## src/rtl/mem_pkg.sv

```systemverilog
// Shared types and constants for the two-port RAM arbiter.
package mem_pkg;

  // Controller states: wait for a request, hold the RAM inputs, report completion.
  typedef enum logic [1:0] {
    IDLE   = 2'd0,
    ACCESS = 2'd1,
    RESP   = 2'd2
  } state_e;

  // Requester identities: instruction fetch (read-only) and load/store.
  typedef enum logic {
    PORT_IF = 1'b0,
    PORT_LS = 1'b1
  } port_e;

  // The chip select is the top CHIP_FIELD_W bits of the address.
  localparam int CHIP_FIELD_W = 8;

endpackage

```

## src/rtl/mem_arbiter_rr_arb2.sv

```systemverilog
// Two-way round-robin picker; remembers the last granted port so ties alternate.
module rr_arb2
  import mem_pkg::*;
(
  input  logic       clk,
  input  logic       reset,
  input  logic [1:0] req_i,
  input  logic       grant_en_i,
  output logic       grant_valid_o,
  output port_e      grant_port_o
);

  port_e lastGrant_q;

  // Pick the sole requester, or on a tie the port that did not win last time.
  always_comb begin
    grant_valid_o = |req_i;
    grant_port_o  = PORT_IF;
    if (req_i == 2'b11) begin
      grant_port_o = (lastGrant_q == PORT_LS) ? PORT_IF : PORT_LS;
    end else if (req_i[1]) begin
      grant_port_o = PORT_LS;
    end
  end

  // Remember every issued grant; reset favours port 0 on the first tie.
  always_ff @(posedge clk or posedge reset) begin
    if (reset) begin
      lastGrant_q <= PORT_LS;
    end else if (grant_en_i && grant_valid_o) begin
      lastGrant_q <= grant_port_o;
    end
  end

endmodule

```

## src/rtl/mem_arbiter.sv

```systemverilog
// Shares one level-sensitive 8-chip RAM between the fetch port and the load/store port.
module mem_arbiter
  import mem_pkg::*;
#(
  parameter int ADDR_W        = 32,
  parameter int DATA_W        = 32,
  parameter int NUM_CHIPS     = 8,
  parameter int ACCESS_CYCLES = 2
) (
  input  logic              clk,
  input  logic              reset,
  input  logic              if_req,
  input  logic [ADDR_W-1:0] if_addr,
  output logic              if_ack,
  output logic [DATA_W-1:0] if_rdata,
  output logic              if_err,
  input  logic              ls_req,
  input  logic              ls_we,
  input  logic [ADDR_W-1:0] ls_addr,
  input  logic [DATA_W-1:0] ls_wdata,
  output logic              ls_ack,
  output logic [DATA_W-1:0] ls_rdata,
  output logic              ls_err,
  output logic [ADDR_W-1:0] mem_addr,
  output logic [DATA_W-1:0] mem_wdata,
  output logic              mem_rw,
  input  logic [DATA_W-1:0] mem_rdata
);

  localparam int CNT_W = (ACCESS_CYCLES > 1) ? $clog2(ACCESS_CYCLES) : 1;
  localparam logic [CNT_W-1:0] CNT_LOAD = CNT_W'(ACCESS_CYCLES - 1);
  localparam logic [CHIP_FIELD_W-1:0] CHIP_LIMIT = CHIP_FIELD_W'(NUM_CHIPS);

  state_e            state_q;
  port_e             port_q;
  logic [CNT_W-1:0]  cnt_q;
  logic              ifAck_q, lsAck_q, ifErr_q, lsErr_q, memRw_q;
  logic [DATA_W-1:0] ifRdata_q, lsRdata_q, memWdata_q;
  logic [ADDR_W-1:0] memAddr_q;

  logic              grantValid;
  port_e             grantPort;
  logic [ADDR_W-1:0] selAddr;
  logic              selWe;
  logic              selBad;

  rr_arb2 uArb (
    .clk           (clk),
    .reset         (reset),
    .req_i         ({ls_req, if_req}),
    .grant_en_i    (state_q == IDLE),
    .grant_valid_o (grantValid),
    .grant_port_o  (grantPort)
  );

  // Steer the winning port's request fields and decode whether its chip exists.
  always_comb begin
    selAddr = (grantPort == PORT_LS) ? ls_addr : if_addr;
    selWe   = (grantPort == PORT_LS) && ls_we;
    selBad  = selAddr[ADDR_W-1 -: CHIP_FIELD_W] >= CHIP_LIMIT;
  end

  // Access sequencer: latch on grant, hold the RAM inputs, then pulse the ack.
  always_ff @(posedge clk or posedge reset) begin
    if (reset) begin
      state_q    <= IDLE;
      port_q     <= PORT_IF;
      cnt_q      <= '0;
      ifAck_q    <= 1'b0;
      lsAck_q    <= 1'b0;
      ifErr_q    <= 1'b0;
      lsErr_q    <= 1'b0;
      ifRdata_q  <= '0;
      lsRdata_q  <= '0;
      memRw_q    <= 1'b0;
      memAddr_q  <= '0;
      memWdata_q <= '0;
    end else begin
      ifAck_q <= 1'b0;
      lsAck_q <= 1'b0;
      case (state_q)
        IDLE: begin
          if (grantValid) begin
            port_q <= grantPort;
            if (selBad) begin
              state_q <= RESP;
              if (grantPort == PORT_LS) begin
                lsAck_q   <= 1'b1;
                lsErr_q   <= 1'b1;
                lsRdata_q <= '0;
              end else begin
                ifAck_q   <= 1'b1;
                ifErr_q   <= 1'b1;
                ifRdata_q <= '0;
              end
            end else begin
              state_q   <= ACCESS;
              cnt_q     <= CNT_LOAD;
              memAddr_q <= selAddr;
              memRw_q   <= selWe;
              if (grantPort == PORT_LS) begin
                memWdata_q <= ls_wdata;
              end
            end
          end
        end
        ACCESS: begin
          if (cnt_q == '0) begin
            state_q <= RESP;
            memRw_q <= 1'b0;
            if (port_q == PORT_LS) begin
              lsAck_q <= 1'b1;
              lsErr_q <= 1'b0;
              if (!memRw_q) begin
                lsRdata_q <= mem_rdata;
              end
            end else begin
              ifAck_q <= 1'b1;
              ifErr_q <= 1'b0;
              if (!memRw_q) begin
                ifRdata_q <= mem_rdata;
              end
            end
          end else begin
            cnt_q <= cnt_q - CNT_W'(1);
          end
        end
        RESP: begin
          state_q <= IDLE;
        end
        default: begin
          state_q <= IDLE;
        end
      endcase
    end
  end

  assign if_ack    = ifAck_q;
  assign if_err    = ifErr_q;
  assign if_rdata  = ifRdata_q;
  assign ls_ack    = lsAck_q;
  assign ls_err    = lsErr_q;
  assign ls_rdata  = lsRdata_q;
  assign mem_rw    = memRw_q;
  assign mem_addr  = memAddr_q;
  assign mem_wdata = memWdata_q;

endmodule

```

## config.mk

```make
export PLATFORM = ihp-sg13g2
export DESIGN_NAME = mem_arbiter
export DESIGN_NICKNAME = d
export VERILOG_FILES = /design/src/rtl/mem_pkg.sv /design/src/rtl/mem_arbiter_rr_arb2.sv /design/src/rtl/mem_arbiter.sv
export SDC_FILE = /design/constraint.sdc
export NUM_CORES = 1
export LEC_CHECK = 0
export BUFFER_PORTS_ARGS = -buffer_cell sg13g2_buf_2
export CAP_MARGIN = 5
export CORE_UTILIZATION = 30
export CTS_CLUSTER_SIZE = 8
export DETAILED_ROUTE_END_ITERATION = 6
export HOLD_SLACK_MARGIN = 0.12
export SLEW_MARGIN = 20
export SYNTH_ARGS = -nofsm -noshare
export SYNTH_HDL_FRONTEND = slang
export SYNTH_SLANG_ARGS = --single-unit
```

## constraint.sdc

```tcl
create_clock -name clk -period 3 [get_ports clk]
set_input_delay 0 -clock clk [delete_from_list [all_inputs] [get_ports clk]]
set_output_delay 0 -clock clk [all_outputs]
set_load 0.1 [all_outputs]
```

==> results of run 1 <==
through the flow:
| stage | cell area [sq um] | instances | power (mW) | setup slack, ns | utilization |
|---|---|---|---|---|---|
| after floorplan | 10670 | 430 | 3.975 | 0.4363 | - |
| after global placement | 13030 | 721 | 4.255 | 1.251 | 0.3738 |
| after detailed placement | 13030 | 721 | 4.261 | 1.211 | 0.3738 |
| after CTS | 16770 | 914 | 6.683 | 0.6482 | 0.4813 |
| after global routing | 16770 | 914 | 6.849 | 0.5414 | 0.4813 |
| final | 16770 | 914 | 6.652 | 0.6837 | 0.4813 |
power by group through the flow:
stage,clock (mW),sequential [mW],combinational (mW)
after floorplan,0,3.69,0.282
after global placement,0,2.92,1.33
final,2.25,2.91,1.49
after CTS,2.28,2.91,1.49
after global routing,2.37,2.93,1.54
after detailed placement,0,2.93,1.34
how the worst max path moves through the flow:
stage | start | end | slack (ns) | depth (start not counted)
after detailed placement | uArb.lastGrant_q | mem_addr[4] | 1.21 | 8
after floorplan | reset | cnt_q | 0.44 | 1
final | ls_addr[28] | ls_rdata[19] | 0.68 | 12
after global placement | uArb.lastGrant_q | mem_addr[4] | 1.25 | 8
after CTS | ls_addr[28] | ls_rdata[25] | 0.65 | 12
after global routing | ls_addr[28] | ls_rdata[27] | 0.54 | 12
layout make-up:
type | instances | share of cell area
Sequential cell | 138 | 0.4030
Timing Repair Buffer | 450 | 0.2959
Multi-Input combinational cell | 263 | 0.2068
Clock buffer | 49 | 0.08967
Clock inverter | 10 | 0.003245
Inverter | 4 | 0.001298
layout by cell type (no fill, tap or decap), types with 14 or more instances in the layout:
cell type and count:
dfrbpq_1 138, buf_2 266, a21o_1 68, and2_1 65
buf_1 50, buf_16 16, dlygate4sd3_1 134, buf_8 33
mux2_1 86, inv_1 14
layer usage:
layer / routed length, microns / part of all wire
Metal4: 104 / 0.0038
Metal2: 15410 / 0.57
Metal3: 11730 / 0.43
Metal5: 0 / 0
state kept, by name (all words and copies together), names as in the netlist, 2 cells and up:
| register | count |
|---|---|
| ls_rdata | 32 |
| mem_wdata | 32 |
| mem_addr | 32 |
| if_rdata | 32 |
| state_q | 2 |
logic make-up (layout without fill, tap and decap cells):
family | Yosys count | in the layout | share of synthesized area
DFF | 138 | 138 | 0.6335
AOI/OAI and AO/OA | 78 | 78 | 0.09060
muxes | 86 | 86 | 0.1462
and+or+nand+nor | 99 | 99 | 0.08824
buffers and inverters | 29 | 513 | 0.04148
worst register-to-register path, stage delays in order, from the launching register on:
cell	delay (ns)
dfrbpq_1	0.21
nor2_2	0.13
and3_2	0.19
nor2b_2	0.20
nand3_1	0.12
dlygate4sd3_1	0.40
o21ai_1	0.05
dlygate4sd3_1	0.39
==> results by group, run 1 <==
Logic synthesis
  – Mean Syn Cell Area: 24.82 sq um
  – Top cell type's share of synthesized area: 0.6335
  – Gate Count Post-Synth: 430
  – Top cells by count, synth: dfrbpq_1 (138), mux2_1 (86), a21o_1 (68)
  – Netlist cell types: 29
  – FF+latch count, synth: 138
  – Ys Warns: 1
  – Mapped cell area: 10,670 sq um
  – Largest cells by area after synthesis: dfrbpq_1 (63%), mux2_1 (15%), a21o_1 (8.1%)
  – Top-count cell post-synth: dfrbpq_1
  – Ys flop type: dfrbpq_1
  – Syn Nets: 563
  – Cell type with the largest total area after synthesis: dfrbpq_1
  – Register area share after synthesis: 0.6335

Worst setup path
  – Cell chain of the critical path: dlygate4sd3_1, buf_2, nor4_2, dlygate4sd3_1, nand2b_1, dlygate4sd3_1, a22oi_1, a21o_1, buf_1, buf_1, buf_1, a21o_1
  – Critical R2R Capture: mem_rw
  – CP startpoint kind: input port
  – Endpoint class of the critical path: flop
  – Critical R2R Launch: state_q[1]
  – Largest fanout on the critical path: 8
  – Reg-to-reg slack, setup: 1.19 ns
  – CP max stage delay: 0.46 ns
  – Slowest CP cell: dlygate4sd3_1
  – R2r worst-path depth: 7
  – Crit path DAT: 2.56 ns
  – Kind of critical path: in2reg
  – Critical Path RT: 3.24 ns
  – Critical path buffer and inverter count: 7
  – Cell family with most CP delay: buffers and inverters

Timing
  – Pins over their slew limit: 0
  – Post-route clock skew: 0.004249 ns
  – Pins over their fanout limit: 1
  – Max-slew headroom: 0.8171
  – RSZ-0062 raised after global routing: no
  – Endpoints failing hold: 0
  – Fin Setup TNS: 0 ns
  – Least-Margin Pin Slew: 0.4585 ns
  – Max frequency: 431.7 MHz
  – Hold Slack: 0.1926 ns
  – Final setup vio count: 0
  – Minimum clock period: 2.316 ns
  – Fin crit share: 0.7721

Clock tree
  – Postcts setup bufs: 0
  – Maximum clock path buffer count: 3
  – Root buf cell: buf_8
  – CTS Buf Count: 49
  – Clock sink count: 138
  – Post-CTS Hold Buffers: 134
  – Clock-pin slew on the worst setup and hold paths: 0.02 ns
  – # H-tree levels: 5
  – CTS tree: built
  – Latest clock arrival within the worst-skew pair: 0.36 ns
  – Cts repair resizes: 0

Pwr
  – NetSw: 1.771 mW
  – Internal: 4.879 mW
  – Clock power share: 0.339
  – Net Sw Frac: 0.2663
  – Pleak: 1301 nW
  – Flop pwr share: 0.438
  – Combinational cell fraction of total power: 0.224
  – VDD IR max: 5.620 mV
  – Pwr per Cell Area: 396.6 nW/um^2

GRT
  – GR Util Metal2: 0.1840
  – GR Util Metal3: 0.1115
  – All-layer global routing usage: 0.07192
  – Metal4 Use GR: 0
  – GRT overflow: 0
  – Initial antenna violation count: 0
  – Largest net degree at the start of global routing: 17
  – GRT Max-Usage Layer: Metal2
  – First-pass GRT wire length: 41,100 microns
  – Vias in the first global route: 5,438

Detailed routing
  – Wire per inst: 29.81 microns
  – DRT Wirelength: 27,250 microns
  – Starting DRC count in detailed routing: 230
  – Antenna viol nets, final: 0
  – Vias per cell: 5.305
  – Via count: 4,849
  – DR pass1 iterations: 4
  – Residual DRC: 0

Min path
  – Min-Delay Path Class: in2reg
  – Hold path depth: 3
  – WHS Endpoint: mem_wdata[5]
  – Min-delay src: ls_wdata[5]

Floorplan
  – Chip height: 223.6 microns
  – Die X: 223.6 microns
  – # IOs: 266
  – Num rows: 49
  – Tapcell Cnt: 0
  – Starting Density: 0.3062
  – Core Area: 34,850 sq um
  – Die area: 50,000 sq um

Final layout
  – Layout cell share with drive strength beyond 1: 0.3556
  – Antenna cell count: 0
  – Synthesis-to-finish area growth: 57.17%
  – Multi-input logic area: 3469 sq um
  – Nets: 1,039
  – Sequential Area: 6760 sq um
  – Fillers: 1,891

Placed design
  – Port bufs: 265
  – Routability cong.: 0.5830
  – Placed wire-length estimate: 19,860 microns

Run status
  – Violated checks: fanout limit
  – Status: finished with violations

Job
  – Max cap viols: 0
No activity file was read; power rests on OpenSTA's default activity.
==> run 2, diff against run 1 <==
- clock period: 3 -> 2.4 ns (I/O delays scaled with it)
==> results by group, run 2 (same netlist as run 1, synthesis figures left out) <==
Clock tree
  – Clock sink count: 138
  – Maximum clock path buffer count: 3
  – Latest clock arrival within the worst-skew pair: 0.37 ns
  – Clock-pin slew on the worst setup and hold paths: 0.02 ns
  – # H-tree levels: 5
  – CTS Buf Count: 49
  – CTS tree: built
  – Root buf cell: buf_8
  – Cts repair resizes: 0
  – Post-CTS Hold Buffers: 136
  – Postcts setup bufs: 0

Timing
  – Pins over their fanout limit: 1
  – Final setup vio count: 0
  – Max frequency: 549.8 MHz
  – Post-route clock skew: 0.01169 ns
  – Fin Setup TNS: 0 ns
  – RSZ-0062 raised after global routing: no
  – Least-Margin Pin Slew: 0.3837 ns
  – Minimum clock period: 1.819 ns
  – Endpoints failing hold: 0
  – Pins over their slew limit: 0
  – Fin crit share: 0.7579
  – Max-slew headroom: 0.8470
  – Hold Slack: 0.1425 ns

Worst setup path
  – Critical Path RT: 2.65 ns
  – Endpoint class of the critical path: flop
  – Kind of critical path: reg2reg
  – Largest fanout on the critical path: 8
  – Crit path DAT: 2.07 ns
  – CP startpoint kind: flop

Final layout
  – Layout cell share with drive strength beyond 1: 0.3558
  – Antenna cell count: 0
  – Fillers: 1,904
  – Sequential Area: 6760 sq um
  – Most frequent cells in the layout: buf_2 (267), dfrbpq_1 (138), dlygate4sd3_1 (136), mux2_1 (86), a21o_1 (68)
  – Synthesis-to-finish area growth: 57.72%
  – Multi-input logic area: 3469 sq um
  – Nets: 1,044
  – Most common cell after layout, fill and taps aside: buf_2

Placed design
  – Placed wire-length estimate: 19,950 microns
  – Routability cong.: 0.5665
  – Port bufs: 265

GRT
  – Largest net degree at the start of global routing: 17
  – Vias in the first global route: 5,411
  – All-layer global routing usage: 0.07297
  – Initial antenna violation count: 0
  – GRT overflow: 0
  – First-pass GRT wire length: 41,270 microns

Pwr
  – VDD IR max: 9.358 mV
  – Tot Pwr: 8.361 mW
  – Pleak: 1292 nW
  – Pwr per Cell Area: 496.7 nW/um^2

Run status
  – Status: finished with violations
  – Violated checks: fanout limit

Floorplan
  – Starting Density: 0.3062
  – Die area: 50,000 sq um
  – Chip height: 223.6 microns
  – # IOs: 266
  – Die X: 223.6 microns
  – Core Area: 34,850 sq um
  – Num rows: 49
  – Tapcell Cnt: 0

Detailed routing
  – Antenna viol nets, final: 0
  – Starting DRC count in detailed routing: 169
  – DR pass1 iterations: 4
  – Vias per cell: 5.311
  – DRT Wirelength: 27,910 microns
  – Wire per inst: 30.36 microns
  – Residual DRC: 0
  – Via count: 4,881

Min path
  – Min-Delay Path Class: in2reg

Job
  – Max cap viols: 0
-- run 2: cell type report --
class / count / share of cell area
Multi-Input combinational cell: 263 / 0.2061
Sequential cell: 138 / 0.4016
Clock inverter: 10 / 0.003234
Inverter: 4 / 0.001401
Clock buffer: 49 / 0.08936
Timing Repair Buffer: 455 / 0.2983
-- run 2: metrics by stage --
stage / util / std cells / setup slack, ns / cell area (sq um)
2_1_floorplan: - / 430 / 0.9880 / 10670
3_3_place_gp: 0.3745 / 724 / 0.7613 / 13050
3_5_place_dp: 0.3745 / 724 / 0.7344 / 13050
4_1_cts: 0.4830 / 919 / 0.5726 / 16830
5_1_grt: 0.4830 / 919 / 0.4615 / 16830
6_report: 0.4830 / 919 / 0.5810 / 16830
-- run 2: worst max-delay path, cell delays in order, from the launching register on --
cell and delay (ns):
dfrbpq_1 0.18, nand2b_1 0.11, nand2_1 0.06, buf_1 0.19, buf_1 0.20, buf_1 0.25, mux2_1 0.21, dlygate4sd3_1 0.38
mux2_1 0.11
-- run 2: path summary, 6_finish.rpt --
| check | slack [ns] | cells past startpoint | to | from |
|---|---|---|---|---|
| max in group asynchronous | 1.39 | 6 | if_rdata[10] | reset |
| hold reg to reg | 0.27 | 1 | mem_addr[31] | mem_addr[31] |
| setup reg to reg | 0.58 | 8 | mem_addr[3] | uArb.lastGrant_q |
| hold / removal | 0.14 | 6 | state_q[1] | ls_addr[28] |
| setup / recovery | 0.58 | 8 | mem_addr[3] | uArb.lastGrant_q |
| min in group asynchronous | 0.28 | 3 | if_rdata[22] | reset |
-- run 2: where the power goes --
part           total [mW]  internal, mW  switching (mW)
clock network        2.84          1.99           0.855
logic                1.88         0.605            1.27
registers            3.64          3.53           0.115
total                8.36          6.12            2.24
-- run 2: routing by layer --
metal | up-vias | wire [microns] | GRT usage
Metal5 | - | 6 | 0
Metal1 | 2568 | - | -
Metal3 | 47 | 12000 | 0.1127
Metal4 | 2 | 274 | 0
Metal2 | 2264 | 15630 | 0.1872
